File: config.mk
export PLATFORM = asap7
export DESIGN_NAME = srv_inst_buf
export DESIGN_NICKNAME = d
export VERILOG_FILES = /design/src/rtl/srv_inst_buf.sv
export SDC_FILE = /design/constraint.sdc
export NUM_CORES = 1
export LEC_CHECK = 0
export BUFFER_PORTS_ARGS = -buffer_cell BUFx2_ASAP7_75t_R
export CAP_MARGIN = 20
export CORE_MARGIN = 1
export CORE_UTILIZATION = 31
export CORNER = WC
export DETAILED_ROUTE_END_ITERATION = 10
export PLACE_DENSITY = 0.47
export SLEW_MARGIN = 0
export SYNTH_ARGS = -nofsm -noshare
export SYNTH_HDL_FRONTEND = slang
export SYNTH_SLANG_ARGS = --single-unit
File: constraint.sdc
# times in ps, capacitances in fF
create_clock -name clk -period 580 [get_ports clk]
set_input_delay 58 -clock clk [delete_from_list [all_inputs] [get_ports clk]]
set_output_delay 58 -clock clk [all_outputs]
set_load 1 [all_outputs]
File: src/rtl/srv_inst_buf.sv
// Instruction buffer between fetch and dual-issue decode: fetch packets of up to two
// instructions are split into single entries of an in-order circular queue.
package srv_inst_buf_pkg;
    typedef struct packed {
        logic        i0_valid;
        logic [31:0] i0_inst;
        logic        i1_valid;
        logic [31:0] i1_inst;
        logic [31:0] addr;
    } inst_pkt_t;
endpackage

module srv_inst_buf
    import srv_inst_buf_pkg::*;
#(
    parameter  int DEPTH = 8,
    localparam int CNT_W = $clog2(DEPTH) + 1
) (
    input  logic             clk,
    input  logic             rst_n,
    input  logic             flush,
    input  inst_pkt_t        in_pkt,
    output logic             in_ready,
    input  logic [1:0]       issue_cnt,
    output logic             out_i0_valid,
    output logic [31:0]      out_i0_inst,
    output logic [31:0]      out_i0_addr,
    output logic             out_i1_valid,
    output logic [31:0]      out_i1_inst,
    output logic [31:0]      out_i1_addr,
    output logic [CNT_W-1:0] count
);

    localparam int PTR_W = $clog2(DEPTH);

    // Handshake: a packet transfers on a rising edge when in_ready is high, at least one
    // slot valid is set and flush is low; fetch must hold the packet while in_ready is low.
    // in_ready depends only on registered occupancy, never on the same-cycle issue_cnt.

    logic [PTR_W-1:0] wr_ptr;
    logic [PTR_W-1:0] rd_ptr;
    logic [PTR_W-1:0] wr_slot1;
    logic [PTR_W-1:0] rd_ptr_p1;
    logic [31:0]      mem_inst [DEPTH];
    logic [31:0]      mem_addr [DEPTH];

    logic             push_en;
    logic [1:0]       pushed;
    logic [1:0]       issue_clamp;
    logic [1:0]       popped;
    logic [CNT_W-1:0] count_next;

    assign in_ready = (count <= CNT_W'(DEPTH - 2));
    assign push_en  = in_ready && (in_pkt.i0_valid || in_pkt.i1_valid) && !flush;
    assign pushed   = {1'b0, in_pkt.i0_valid} + {1'b0, in_pkt.i1_valid};

    // i1 compacts down into wr_ptr when i0 is absent.
    assign wr_slot1  = in_pkt.i0_valid ? (wr_ptr + PTR_W'(1)) : wr_ptr;
    assign rd_ptr_p1 = rd_ptr + PTR_W'(1);

    always_comb begin
        issue_clamp = (issue_cnt == 2'd3) ? 2'd2 : issue_cnt;
        popped      = issue_clamp;
        if (count < CNT_W'(issue_clamp)) begin
            popped = count[1:0];
        end
        count_next = count + CNT_W'(push_en ? pushed : 2'd0) - CNT_W'(popped);
    end

    always_ff @(posedge clk or negedge rst_n) begin
        if (!rst_n) begin
            wr_ptr <= '0;
            rd_ptr <= '0;
            count  <= '0;
        end else if (flush) begin
            wr_ptr <= '0;
            rd_ptr <= '0;
            count  <= '0;
        end else begin
            if (push_en) begin
                wr_ptr <= wr_ptr + PTR_W'(pushed);
            end
            rd_ptr <= rd_ptr + PTR_W'(popped);
            count  <= count_next;
        end
    end

    // Entry storage carries no reset; occupancy alone decides what is visible.
    always_ff @(posedge clk) begin
        if (push_en) begin
            if (in_pkt.i0_valid) begin
                mem_inst[wr_ptr] <= in_pkt.i0_inst;
                mem_addr[wr_ptr] <= in_pkt.addr;
            end
            if (in_pkt.i1_valid) begin
                mem_inst[wr_slot1] <= in_pkt.i1_inst;
                mem_addr[wr_slot1] <= in_pkt.addr + 32'd4;
            end
        end
    end

    assign out_i0_valid = (count >= CNT_W'(1));
    assign out_i1_valid = (count >= CNT_W'(2));
    assign out_i0_inst  = out_i0_valid ? mem_inst[rd_ptr]    : 32'd0;
    assign out_i0_addr  = out_i0_valid ? mem_addr[rd_ptr]    : 32'd0;
    assign out_i1_inst  = out_i1_valid ? mem_inst[rd_ptr_p1] : 32'd0;
    assign out_i1_addr  = out_i1_valid ? mem_addr[rd_ptr_p1] : 32'd0;

endmodule

==> impl_metrics.prom, run 1 <==
# TYPE chip_impl_metric gauge
chip_impl_metric{name="power.share.sequential",unit="%"} 30.6
chip_impl_metric{name="m3RoutedLength",unit="um"} 9980
chip_impl_info{name="end_kind",value="primary output"} 1
chip_impl_metric{name="io_buffers",unit=""} 237
chip_impl_metric{name="yosysSeqAreaShare",unit="%"} 30.8
chip_impl_metric{name="route.detailed.drc",unit=""} 0
chip_impl_info{name="timing.hold.worst.class",value="input pin to flop"} 1
chip_impl_info{name="worst_setup_path_type",value="flop to primary output"} 1
chip_impl_metric{name="synth-seq-cells",unit=""} 522
chip_impl_metric{name="worst_skew_pair.late_latency",unit="ps"} 139
chip_impl_metric{name="r2r.worst_path.cells",unit=""} 8
chip_impl_metric{name="syn_area_per_cell",unit="um^2"} 0.120
chip_impl_metric{name="distinct_cell_type_count_of_the_synthesized_netlist",unit=""} 52
chip_impl_info{name="clock-root-buffer",value="BUFx8_ASAP7_75t_R"} 1
chip_impl_metric{name="avgViaCountPerCell",unit=""} 9.68
chip_impl_metric{name="critical_path_arrival",unit="ps"} 622
chip_impl_metric{name="timing.setup.tns",unit="ps"} -10841
chip_impl_metric{name="routabilityCongestion",unit=""} 0.592
chip_impl_metric{name="wl_m2",unit="um"} 8150
chip_impl_metric{name="worstPathMaxFanout",unit=""} 8
chip_impl_metric{name="critical_path_required",unit="ps"} 522
chip_impl_metric{name="post_synth_instance_area",unit="um^2"} 497
chip_impl_metric{name="detail_route.wl_per_cell",unit="um"} 4.36
chip_impl_info{name="rsz0062_at_grt",value="yes"} 1
chip_impl_metric{name="n_antenna_cell",unit=""} 0
chip_impl_metric{name="wl_m4",unit="um"} 2590
chip_impl_metric{name="drt_iter0_markers",unit=""} 1301
chip_impl_info{name="final_common_cell",value="AO21x1_ASAP7_75t_R"} 1
chip_impl_metric{name="path_clk_slew",unit="ps"} 24
chip_impl_metric{name="ant_nets",unit=""} 0
chip_impl_metric{name="die-width",unit="um"} 42.0
chip_impl_metric{name="internal_pwr_total",unit="mW"} 3.91
chip_impl_metric{name="final_core_util",unit="%"} 35.9
chip_impl_metric{name="leakage_power_of_the_design",unit="nW"} 7480
chip_impl_info{name="synth_top_flop_cell",value="DFFHQNx1_ASAP7_75t_R"} 1
chip_impl_metric{name="placement_rows",unit=""} 147
chip_impl_metric{name="clock_sinks",unit=""} 522
chip_impl_metric{name="globalRouteTotalUtil",unit="%"} 13.6
chip_impl_metric{name="grt_first_pass_wirelength",unit="um"} 28200
chip_impl_metric{name="final.hold.worst_slack",unit="ps"} 9.78
chip_impl_metric{name="layout-drive-gt1-share",unit="%"} 36.5
chip_impl_info{name="synth.top_cells.by_area",value="DFFHQNx1_ASAP7_75t_R 30%, AO21x1_ASAP7_75t_R 9.9%, OA211x2_ASAP7_75t_R 7.6%"} 1
chip_impl_info{name="tritoncts_clock_tree",value="built"} 1
chip_impl_metric{name="syn_to_final_growth",unit="%"} 14.6
chip_impl_metric{name="setup_viol",unit=""} 128
chip_impl_metric{name="report.final.slew_viol_count",unit=""} 0
chip_impl_metric{name="switching_share",unit="%"} 36.4
chip_impl_metric{name="p_per_area",unit="nW/um^2"} 10800
chip_impl_metric{name="grt_overflow",unit=""} 0
chip_impl_metric{name="die-area",unit="um^2"} 1770
chip_impl_metric{name="route.vias.total",unit=""} 46936
chip_impl_metric{name="coreArea",unit="um^2"} 1590
chip_impl_metric{name="io_pins",unit=""} 238
chip_impl_metric{name="cts_made_buffers",unit=""} 36
chip_impl_info{name="timing.critical_path.from",value="rd_ptr[1]$_DFF_PN0_"} 1
chip_impl_metric{name="fillcell_total",unit=""} 7857
chip_impl_metric{name="ys_warn_count",unit=""} 1
chip_impl_info{name="critical_register_to_register_path_endpoint",value="mem_inst[2][18]$_DFFE_PP_"} 1
chip_impl_metric{name="clockPowerShare",unit="%"} 12.2
chip_impl_metric{name="asyncSetResetFlopFracSynth",unit="%"} 1.92
chip_impl_metric{name="timing.final.hold_violations",unit=""} 0
chip_impl_metric{name="irDropWorstVdd",unit="mV"} 3.04
chip_impl_info{name="most_used_cells_in_the_layout_excluding_fill_and_tap_cells",value="564 x AO21x1_ASAP7_75t_R, 512 x DFFHQNx1_ASAP7_75t_R, 431 x BUFx2_ASAP7_75t_R"} 1
chip_impl_metric{name="worst_slew_pin_slew",unit="ps"} 267
chip_impl_metric{name="dpl.hpwl",unit="um"} 12800
chip_impl_info{name="violations",value="negative setup slack"} 1
chip_impl_metric{name="max_slew_margin",unit="%"} 16.5
chip_impl_info{name="r2r_start",value="count[2]$_DFF_PN0_"} 1
chip_impl_info{name="post-synth-top-area-cell",value="DFFHQNx1_ASAP7_75t_R"} 1
chip_impl_metric{name="final.setup_skew",unit="ps"} 10.1
chip_impl_metric{name="route.final.wire_length",unit="um"} 21100
chip_impl_metric{name="cts_max_level",unit=""} 2
chip_impl_metric{name="number_of_global_route_vias_before_repair",unit=""} 38379
chip_impl_metric{name="fin_nets",unit=""} 4557
chip_impl_metric{name="reg2reg_slack",unit="ps"} 24
chip_impl_metric{name="power.share.combinational",unit="%"} 57.2
chip_impl_metric{name="power.net_switching",unit="mW"} 2.24
chip_impl_metric{name="count_of_tritonroute_iterations_in_the_first_routing_pass",unit=""} 4
chip_impl_info{name="crit_path_end",value="out_i1_addr[6]"} 1
chip_impl_metric{name="cts.path.max_buffers",unit=""} 3
chip_impl_metric{name="synth_top_area_share",unit="%"} 30.1
chip_impl_metric{name="clock.fmax",unit="MHz"} 1470
chip_impl_metric{name="maxCapViolations",unit=""} 0
chip_impl_metric{name="postLayoutSetupSlackWorst",unit="ps"} -99.7
chip_impl_info{name="start_kind",value="flop"} 1
chip_impl_metric{name="grt_start_max_net_pins",unit=""} 79
chip_impl_metric{name="syn_inst",unit=""} 4146
chip_impl_metric{name="finalWorstPathRequiredPeriod",unit="ps"} 680
chip_impl_info{name="run_status",value="finished, violations left"} 1
chip_impl_metric{name="finalCritPeriodShare",unit="%"} 117
chip_impl_metric{name="start_util",unit="%"} 31.3
chip_impl_metric{name="die_y",unit="um"} 42.0
metal layers:
layer  up-vias  GRT usage, %  part of all wire (%)
M1       15650             -                     -
M4         322          3.96                    12
M3        3892          27.3                    47
M7           -             0                     0
M6           0             0                0.0047
M2       27068          33.1                    39
M5           4          1.83                   1.9
through the flow:
stage / total power [mW] / cell area, um^2 / worst slack [ps] / std cells
floorplan: 4.40 / 497 / -10.3 / 4155
global placement: 5.01 / 514 / 23.2 / 4499
detailed placement: 5.01 / 514 / 29.7 / 4499
CTS: 6.08 / 565 / -100 / 4824
global route: 6.34 / 569 / -116 / 4847
finish: 6.15 / 569 / -99.7 / 4847
sequential cells by signal, summed over array words and instances, names as in the netlist:
register / count
mem_addr: 256
mem_inst: 256
count: 4
wr_ptr: 3
rd_ptr: 3
area by class of cell:
cell class              instances  area, um^2  area share [%]
multi-input cells            2708         288            50.6
tie cells                      10       0.437          0.0769
clock inverters                11        1.14           0.200
inverters                     372        17.0            2.99
flip-flops and latches        522         153            26.9
well taps                     368        10.7            1.89
repair buffers                799        84.2            14.8
repair inverters                2       0.496          0.0871
clock buffers                  55        14.1            2.49
synth_stat cells, drive strengths merged, types with 2 or more instances:
| library cell | instances |
|---|---|
| AO21 | 567 |
| BUF | 543 |
| DFFHQN | 512 |
| INV | 372 |
| OA211 | 323 |
| NAND2 | 249 |
| AO32 | 217 |
| AOI21 | 181 |
| AND3 | 172 |
| OR3 | 168 |
| NOR2 | 132 |
| OA21 | 124 |
| AO221 | 123 |
| AND2 | 119 |
| OA22 | 49 |
| AO22 | 42 |
| OA222 | 38 |
| OR2 | 36 |
| XNOR2 | 26 |
| AND4 | 21 |
| AND5 | 20 |
| OAI22 | 20 |
| OAI21 | 15 |
| OR4 | 12 |
| AO211 | 10 |
| DFFASRHQN | 10 |
| AOI221 | 8 |
| OR5 | 8 |
| AO222 | 7 |
| AOI22 | 4 |
| XOR2 | 4 |
| FA | 3 |
| NAND3 | 3 |
| AOI211 | 2 |
| MAJ | 2 |
| NOR3 | 2 |
worst min-delay path by stage:
stage	to	depth (start not counted)	startpoint	slack [ps]
global route	mem_addr[3][8]$_DFFE_PP_	3	in_pkt[8]	0.8
floorplan	count[0]$_DFF_PN0_	0	rst_n	30
CTS	mem_addr[3][8]$_DFFE_PP_	3	in_pkt[8]	0.5
global placement	count[1]$_DFF_PN0_	1	rst_n	73
detailed placement	count[1]$_DFF_PN0_	1	rst_n	73
finish	mem_addr[0][29]$_DFFE_PP_	3	in_pkt[29]	10
power by group through the flow:
stage                     clock [mW]  sequential, mW  combinational (mW)
after floorplan                    0            1.86                2.54
after CTS                      0.751            1.88                3.45
final                          0.750            1.89                3.52
after global placement             0            1.91                3.10
after global routing           0.776            1.91                3.65
after detailed placement           0            1.91                3.10
what timing repair did:
action / in CTS / in global routing
endpoints found under the hold margin: 393 / 0
setup buffers: 58 / 16
endpoints found under the setup margin: 130 / 128
gates cloned: 44 / 8
hold buffers: 158 / 0
resized for setup: 354 / 51
pin swaps: 23 / 23
cell families (layout without fill, tap and decap cells):
family,Yosys count,in the layout,share of synthesized area [%]
buf+inv,915,1239,11.8
compound gates,1731,1731,39.2
simple gates,942,942,17.1
flops,522,522,30.8
fa+ha+maj,5,5,0.176
xor+xnor,30,30,0.972
other cells,1,10,0.00881
worst max-delay path: stages (launching register included):
cell and delay, ps:
DFFASRHQNx1_ASAP7_75t_R 103, BUFx3_ASAP7_75t_R 44, BUFx12f_ASAP7_75t_R 30, BUFx12f_ASAP7_75t_R 34, NAND2x2_ASAP7_75t_R 21, BUFx6f_ASAP7_75t_R 38, BUFx12f_ASAP7_75t_R 32, OA222x2_ASAP7_75t_R 58
NAND2x2_ASAP7_75t_R 13, OA211x2_ASAP7_75t_R 61, BUFx3_ASAP7_75t_R 34
Power figures use the tool's default switching activity.
==> run 2: changes to the inputs <==
CORE_UTILIZATION = 40   (was 31)
PLACE_DENSITY = 0.56   (was 0.47)
clock period = 835 ps   (was 580 ps; I/O delays follow)
==> run 2 against run 1 <==
  * The flow now finishes without violations
  * Highest routed layer unchanged
  * Non-clock buffer count down 376
  * Register-to-register slack better by 110 ps
  * Cell area fell by 9.9%
  * Clock power fell by 35%
  * Total power shrank 37%
  * Setup slack better by 120 ps
==> impl_metrics.prom, run 2 (synthesis results as in run 1) <==
# TYPE chip_impl_metric gauge
chip_impl_metric{name="coreArea",unit="um^2"} 1240
chip_impl_info{name="end_kind",value="primary output"} 1
chip_impl_metric{name="m3RoutedLength",unit="um"} 8450
chip_impl_metric{name="finalInstanceArea",unit="um^2"} 513
chip_impl_metric{name="detail_route.wl_per_cell",unit="um"} 3.96
chip_impl_metric{name="cts_max_level",unit=""} 2
chip_impl_metric{name="route.vias.total",unit=""} 43455
chip_impl_info{name="run_status",value="finished clean"} 1
chip_impl_metric{name="cts_made_buffers",unit=""} 35
chip_impl_info{name="worst_setup_path_type",value="flop to primary output"} 1
chip_impl_metric{name="wl_m4",unit="um"} 2220
chip_impl_info{name="timing.hold.worst.class",value="input pin to flop"} 1
chip_impl_info{name="cpMaxStageDelayCell",value="DFFASRHQNx1_ASAP7_75t_R"} 1
chip_impl_metric{name="placement_rows",unit=""} 130
chip_impl_metric{name="count_of_tritonroute_iterations_in_the_first_routing_pass",unit=""} 5
chip_impl_metric{name="number_of_global_route_vias_before_repair",unit=""} 36239
chip_impl_metric{name="critical_path_arrival",unit="ps"} 734
chip_impl_info{name="reg.largest.list",value="mem_addr x256, mem_inst x256, count x4"} 1
chip_impl_metric{name="critical_path_required",unit="ps"} 752
chip_impl_info{name="start_kind",value="flop"} 1
chip_impl_metric{name="io_buffers",unit=""} 237
chip_impl_metric{name="worstPathMaxFanout",unit=""} 33
chip_impl_metric{name="wl_m2",unit="um"} 6290
chip_impl_metric{name="fillcell_total",unit=""} 6451
chip_impl_metric{name="multi_input_area",unit="um^2"} 285
chip_impl_metric{name="postLayoutSetupSlackWorst",unit="ps"} 17.9
chip_impl_metric{name="io_pins",unit=""} 238
chip_impl_metric{name="critical_path_s_largest_stage_delay",unit="ps"} 144
chip_impl_metric{name="worst_skew_pair.late_latency",unit="ps"} 137
chip_impl_metric{name="worstHoldPathCells",unit=""} 2
chip_impl_metric{name="routabilityCongestion",unit=""} 0.593
chip_impl_metric{name="fin_nets",unit=""} 4178
chip_impl_metric{name="p_per_area",unit="nW/um^2"} 7570
chip_impl_metric{name="die-area",unit="um^2"} 1390
chip_impl_info{name="path_common_cell",value="BUFx2_ASAP7_75t_R"} 1
chip_impl_metric{name="placed_cell_area",unit="um^2"} 493
chip_impl_metric{name="final.setup_skew",unit="ps"} 10.6
chip_impl_metric{name="grt_start_max_net_pins",unit=""} 83
chip_impl_metric{name="ant_nets",unit=""} 0
chip_impl_metric{name="start_util",unit="%"} 40.2
chip_impl_metric{name="n_antenna_cell",unit=""} 0
chip_impl_metric{name="worst_slew_pin_slew",unit="ps"} 272
chip_impl_metric{name="finalWorstPathRequiredPeriod",unit="ps"} 817
chip_impl_metric{name="clock_sinks",unit=""} 522
chip_impl_info{name="rsz0062_at_grt",value="no"} 1
chip_impl_metric{name="final.hold.worst_slack",unit="ps"} 7.87
chip_impl_info{name="final_common_cell",value="AO21x1_ASAP7_75t_R"} 1
chip_impl_metric{name="maxCapViolations",unit=""} 0
chip_impl_metric{name="r2r.worst_path.cells",unit=""} 6
chip_impl_metric{name="timing.final.hold_violations",unit=""} 0
chip_impl_metric{name="cts.path.max_buffers",unit=""} 3
chip_impl_metric{name="leakage_power_of_the_design",unit="nW"} 6010
chip_impl_metric{name="globalRouteTotalUtil",unit="%"} 14.4
chip_impl_metric{name="grt_overflow",unit=""} 0
chip_impl_metric{name="placement.setup.worst_slack",unit="ps"} 125
chip_impl_metric{name="layout.area.seq",unit="um^2"} 153
chip_impl_metric{name="grt_first_pass_wirelength",unit="um"} 24200
chip_impl_metric{name="max_slew_margin",unit="%"} 15.0
chip_impl_metric{name="route.detailed.drc",unit=""} 0
chip_impl_metric{name="timing.setup.tns",unit="ps"} 0
chip_impl_metric{name="clock.fmax",unit="MHz"} 1220
chip_impl_metric{name="dpl.hpwl",unit="um"} 10500
chip_impl_metric{name="drt_iter0_markers",unit=""} 1440
chip_impl_metric{name="finalCritPeriodShare",unit="%"} 97.9
chip_impl_metric{name="setup_viol",unit=""} 0
chip_impl_metric{name="die_y",unit="um"} 37.2
chip_impl_metric{name="route.final.wire_length",unit="um"} 17500
chip_impl_metric{name="path_clk_slew",unit="ps"} 22
chip_impl_metric{name="syn_to_final_growth",unit="%"} 3.20
chip_impl_info{name="tritoncts_clock_tree",value="built"} 1
chip_impl_metric{name="layout-drive-gt1-share",unit="%"} 30.2
chip_impl_info{name="clock-root-buffer",value="BUFx8_ASAP7_75t_R"} 1
chip_impl_metric{name="irDropWorstVdd",unit="mV"} 3.33
chip_impl_metric{name="report.final.slew_viol_count",unit=""} 0
chip_impl_info{name="crit_path_cell_trace",value="BUFx2 -> NAND2x1 -> BUFx2 -> OA222x2 -> AO221x1 -> AOI21x1 -> BUFx2"} 1
chip_impl_metric{name="avgViaCountPerCell",unit=""} 9.83
chip_impl_metric{name="total_power",unit="mW"} 3.88
chip_impl_info{name="most_used_cells_in_the_layout_excluding_fill_and_tap_cells",value="564 x AO21x1_ASAP7_75t_R, 512 x DFFHQNx1_ASAP7_75t_R, 368 x INVx1_ASAP7_75t_R"} 1
chip_impl_metric{name="die-width",unit="um"} 37.2
[run 2: metrics by stage]
| stage | utilization (%) | cells |
|---|---|---|
| finish | 41.5 | 4422 |
| global route | 41.5 | 4422 |
| CTS | 41.5 | 4422 |
| detailed placement | 39.9 | 4287 |
| global placement | 39.9 | 4287 |
| floorplan | - | 4155 |
[run 2: final timing paths]
check                                              start                         to  slack (ps)
worst max-delay path                 rd_ptr[0]$_DFF_PN0_             out_i1_addr[9]          18
worst min-delay path                          in_pkt[16]  mem_addr[1][16]$_DFFE_PP_           8
worst max register to register        count[0]$_DFF_PN0_  mem_addr[3][22]$_DFFE_PP_         136
worst min register to register  mem_addr[5][1]$_DFFE_PP_   mem_addr[5][1]$_DFFE_PP_          76
max in group asynchronous                          rst_n         count[3]$_DFF_PN0_         776
min in group asynchronous                          rst_n        rd_ptr[2]$_DFF_PN0_          23
[run 2: final cells by class]
type	instances	area share, %
multi-input cells	2708	55.6
flip-flops and latches	522	29.9
repair buffers	423	6.60
inverters	372	3.20
clock buffers	56	2.67
well taps	326	1.85
tie cells	10	0.0853
clock inverters	5	0.0825
[run 2: power breakdown]
part	internal (mW)	switching, mW	total, mW
clock	0.265	0.225	0.490
combinational	1.10	0.982	2.08
sequential	1.10	0.203	1.31
[run 2: timing repair]
| action | 4_1_cts | 5_1_grt |
|---|---|---|
| hold buffers | 69 | 0 |
| hold endpoints to repair | 120 | 0 |
| setup endpoints to repair | 57 | 4 |
| gates resized for setup | 0 | 1 |
| setup buffers | 5 | 0 |
| cloned | 0 | 0 |
[run 2: worst max-delay path, delay by kind of cell (launching register included)]
family	cells	cell delay, ps
flip-flops	1	144
buffers and inverters	3	254
AO/OA/AOI/OAI	3	151
AND/OR/NAND/NOR	1	37
[run 2: layer usage]
metal  track usage (%)  vias to the layer above  part of all wire, %
M3                29.5                     3750                   48
M7                   0                        -                    0
M4                3.56                      406                   13
M5                2.93                        8                  3.0
M2                34.0                    24403                   36
M1                   -                    14888                    -
M6                   0                        0                0.029
==> run 3: changes to the inputs <==
CTS_BUF_LIST = BUFx8_ASAP7_75t_R   (was default)
==> run 3 against run 2 <==
  * Worst hold slack better by 2.8 ps
  * Combinational power is essentially flat
  * First-iteration DRC count is 2.8% higher
  * Critical path type unchanged
==> impl_metrics.prom, run 3 (synthesis results as in run 1) <==
# TYPE chip_impl_metric gauge
chip_impl_metric{name="finalCritPeriodShare",unit="%"} 97.2
chip_impl_metric{name="postLayoutSetupSlackWorst",unit="ps"} 23.2
chip_impl_metric{name="detail_route.wl_per_cell",unit="um"} 3.92
chip_impl_info{name="start_kind",value="flop"} 1
chip_impl_metric{name="fillcell_total",unit=""} 6477
chip_impl_info{name="hold_sp",value="in_pkt[13]"} 1
chip_impl_metric{name="critical_path_required",unit="ps"} 752
chip_impl_info{name="end_kind",value="primary output"} 1
chip_impl_metric{name="clock_sinks",unit=""} 522
chip_impl_metric{name="p_per_area",unit="nW/um^2"} 7590
chip_impl_metric{name="final.setup_skew",unit="ps"} 8.97
chip_impl_info{name="crit_path_cell_trace",value="BUFx2 -> NAND2x1 -> BUFx2 -> OA222x2 -> AO221x1 -> AOI21x1 -> BUFx2"} 1
chip_impl_metric{name="count_of_tritonroute_iterations_in_the_first_routing_pass",unit=""} 5
chip_impl_info{name="run_status",value="finished clean"} 1
chip_impl_info{name="most_used_cells_in_the_layout_excluding_fill_and_tap_cells",value="564 x AO21x1_ASAP7_75t_R, 512 x DFFHQNx1_ASAP7_75t_R, 390 x INVx1_ASAP7_75t_R"} 1
chip_impl_metric{name="fin_nets",unit=""} 4212
chip_impl_metric{name="start_util",unit="%"} 40.2
chip_impl_metric{name="max_slew_margin",unit="%"} 4.39
chip_impl_metric{name="maxCapViolations",unit=""} 0
chip_impl_metric{name="worst_skew_pair.late_latency",unit="ps"} 134
chip_impl_metric{name="io_pins",unit=""} 238
chip_impl_metric{name="cts.path.max_buffers",unit=""} 3
chip_impl_metric{name="route.final.wire_length",unit="um"} 17600
chip_impl_metric{name="coreArea",unit="um^2"} 1240
chip_impl_metric{name="die-area",unit="um^2"} 1390
chip_impl_metric{name="route.detailed.drc",unit=""} 0
chip_impl_metric{name="ant_nets",unit=""} 0
chip_impl_info{name="timing.critical_path.from",value="rd_ptr[0]$_DFF_PN0_"} 1
chip_impl_metric{name="die_y",unit="um"} 37.2
chip_impl_metric{name="r2r.worst_path.cells",unit=""} 6
chip_impl_metric{name="total_power",unit="mW"} 3.91
chip_impl_metric{name="critical_path_s_largest_stage_delay",unit="ps"} 144
chip_impl_metric{name="irDropWorstVdd",unit="mV"} 3.30
chip_impl_metric{name="dpl.hpwl",unit="um"} 10500
chip_impl_metric{name="setup_viol",unit=""} 0
chip_impl_metric{name="path_clk_slew",unit="ps"} 22
chip_impl_metric{name="critical_path_arrival",unit="ps"} 728
chip_impl_metric{name="worstHoldPathCells",unit=""} 2
chip_impl_metric{name="die-width",unit="um"} 37.2
chip_impl_info{name="r2r_start",value="count[0]$_DFF_PN0_"} 1
chip_impl_metric{name="cts_max_level",unit=""} 3
chip_impl_metric{name="avgViaCountPerCell",unit=""} 9.74
chip_impl_metric{name="drt_iter0_markers",unit=""} 1481
chip_impl_metric{name="placement.setup.worst_slack",unit="ps"} 125
chip_impl_info{name="reg.largest.list",value="mem_addr x256, mem_inst x256, count x4"} 1
chip_impl_metric{name="placement_rows",unit=""} 130
chip_impl_metric{name="route.vias.total",unit=""} 43657
chip_impl_info{name="rsz0062_at_grt",value="no"} 1
chip_impl_metric{name="reg2reg_slack",unit="ps"} 136
chip_impl_metric{name="number_of_global_route_vias_before_repair",unit=""} 36534
chip_impl_metric{name="grt_overflow",unit=""} 0
chip_impl_info{name="final_common_cell",value="AO21x1_ASAP7_75t_R"} 1
chip_impl_info{name="path_common_cell",value="BUFx2_ASAP7_75t_R"} 1
chip_impl_metric{name="report.final.slew_viol_count",unit=""} 0
chip_impl_metric{name="timing.setup.tns",unit="ps"} 0
chip_impl_info{name="tritoncts_clock_tree",value="built"} 1
chip_impl_metric{name="globalRouteTotalUtil",unit="%"} 14.5
chip_impl_metric{name="worst_slew_pin_slew",unit="ps"} 306
chip_impl_metric{name="cts_made_buffers",unit=""} 73
chip_impl_info{name="crit_path_end",value="out_i1_addr[18]"} 1
chip_impl_metric{name="leakage_power_of_the_design",unit="nW"} 6030
chip_impl_metric{name="routabilityCongestion",unit=""} 0.593
chip_impl_info{name="timing.hold.worst.class",value="input pin to flop"} 1
chip_impl_info{name="worst_setup_path_type",value="flop to primary output"} 1
chip_impl_metric{name="grt_start_max_net_pins",unit=""} 83
chip_impl_info{name="cpMaxStageDelayCell",value="DFFASRHQNx1_ASAP7_75t_R"} 1
chip_impl_metric{name="timing.final.hold_violations",unit=""} 0
chip_impl_metric{name="worstPathMaxFanout",unit=""} 33
chip_impl_info{name="critical_register_to_register_path_endpoint",value="mem_inst[2][25]$_DFFE_PP_"} 1
chip_impl_metric{name="syn_to_final_growth",unit="%"} 3.89
chip_impl_metric{name="layout-drive-gt1-share",unit="%"} 30.6
chip_impl_metric{name="clock.fmax",unit="MHz"} 1230
chip_impl_info{name="clock-root-buffer",value="BUFx8_ASAP7_75t_R"} 1
chip_impl_metric{name="n_antenna_cell",unit=""} 0
chip_impl_metric{name="io_buffers",unit=""} 237
chip_impl_metric{name="finalWorstPathRequiredPeriod",unit="ps"} 812
chip_impl_metric{name="grt_first_pass_wirelength",unit="um"} 24400
run 3: worst min path at each step:
stage / to / slack (ps)
after CTS: count[3]$_DFF_PN0_ / 0.5
after global routing: mem_addr[6][29]$_DFFE_PP_ / 1
after floorplan: count[0]$_DFF_PN0_ / 55
after detailed placement: mem_addr[5][1]$_DFFE_PP_ / 77
after global placement: mem_addr[1][1]$_DFFE_PP_ / 75
final: mem_addr[1][13]$_DFFE_PP_ / 11
run 3: metrics by stage:
stage | area, um^2 | hold WS, ps | utilization, % | instances
after floorplan | 497 | 55.3 | - | 4155
after global placement | 493 | 75.2 | 39.9 | 4287
after detailed placement | 493 | 76.5 | 39.9 | 4287
after CTS | 516 | 0.547 | 41.7 | 4479
after global routing | 516 | 1.18 | 41.8 | 4480
final | 516 | 10.7 | 41.8 | 4480
run 3: area by class of cell:
type / instances / area, um^2 / area share (%)
Timing Repair Buffer: 419 / 33.5 / 6.50
Inverter: 372 / 16.4 / 3.18
Clock inverter: 32 / 1.92 / 0.373
Sequential cell: 522 / 153 / 29.7
Multi-Input combinational cell: 2708 / 285 / 55.3
Clock buffer: 91 / 15.9 / 3.09
Tie cell: 10 / 0.437 / 0.0848
Tap cell: 326 / 9.51 / 1.84
run 3: power breakdown:
| group | switching, mW | leakage [nW] | internal, mW |
|---|---|---|---|
| Combinational | 0.982 | 4170 | 1.10 |
| Sequential | 0.203 | 1540 | 1.10 |
| Clock | 0.231 | 319 | 0.294 |
run 3: critical path, delay by kind of cell (launching register included):
family | cells | cell delay [ps]
AND/OR/NAND/NOR | 1 | 37
buffers and inverters | 3 | 253
flip-flops | 1 | 144
AO/OA/AOI/OAI | 3 | 150
run 3: what timing repair did:
| action | in CTS | in global routing |
|---|---|---|
| gates cloned | 0 | 0 |
| endpoints found under the setup margin | 53 | 2 |
| setup buffers | 5 | 0 |
| hold endpoints to repair | 116 | 1 |
| hold buffers | 64 | 1 |
| gates resized for setup | 0 | 1 |
run 3: routing by layer:
layer	share of wire (%)	wire length, um	vias to the layer above	track usage, %
M5	3.2	563	5	2.91
M2	35	6190	24284	34.0
M3	48	8440	3898	29.5
M6	0.028	5	2	0.0222
M7	0.051	9	-	0.0676
M1	-	-	14980	-
M4	13	2340	488	4.01
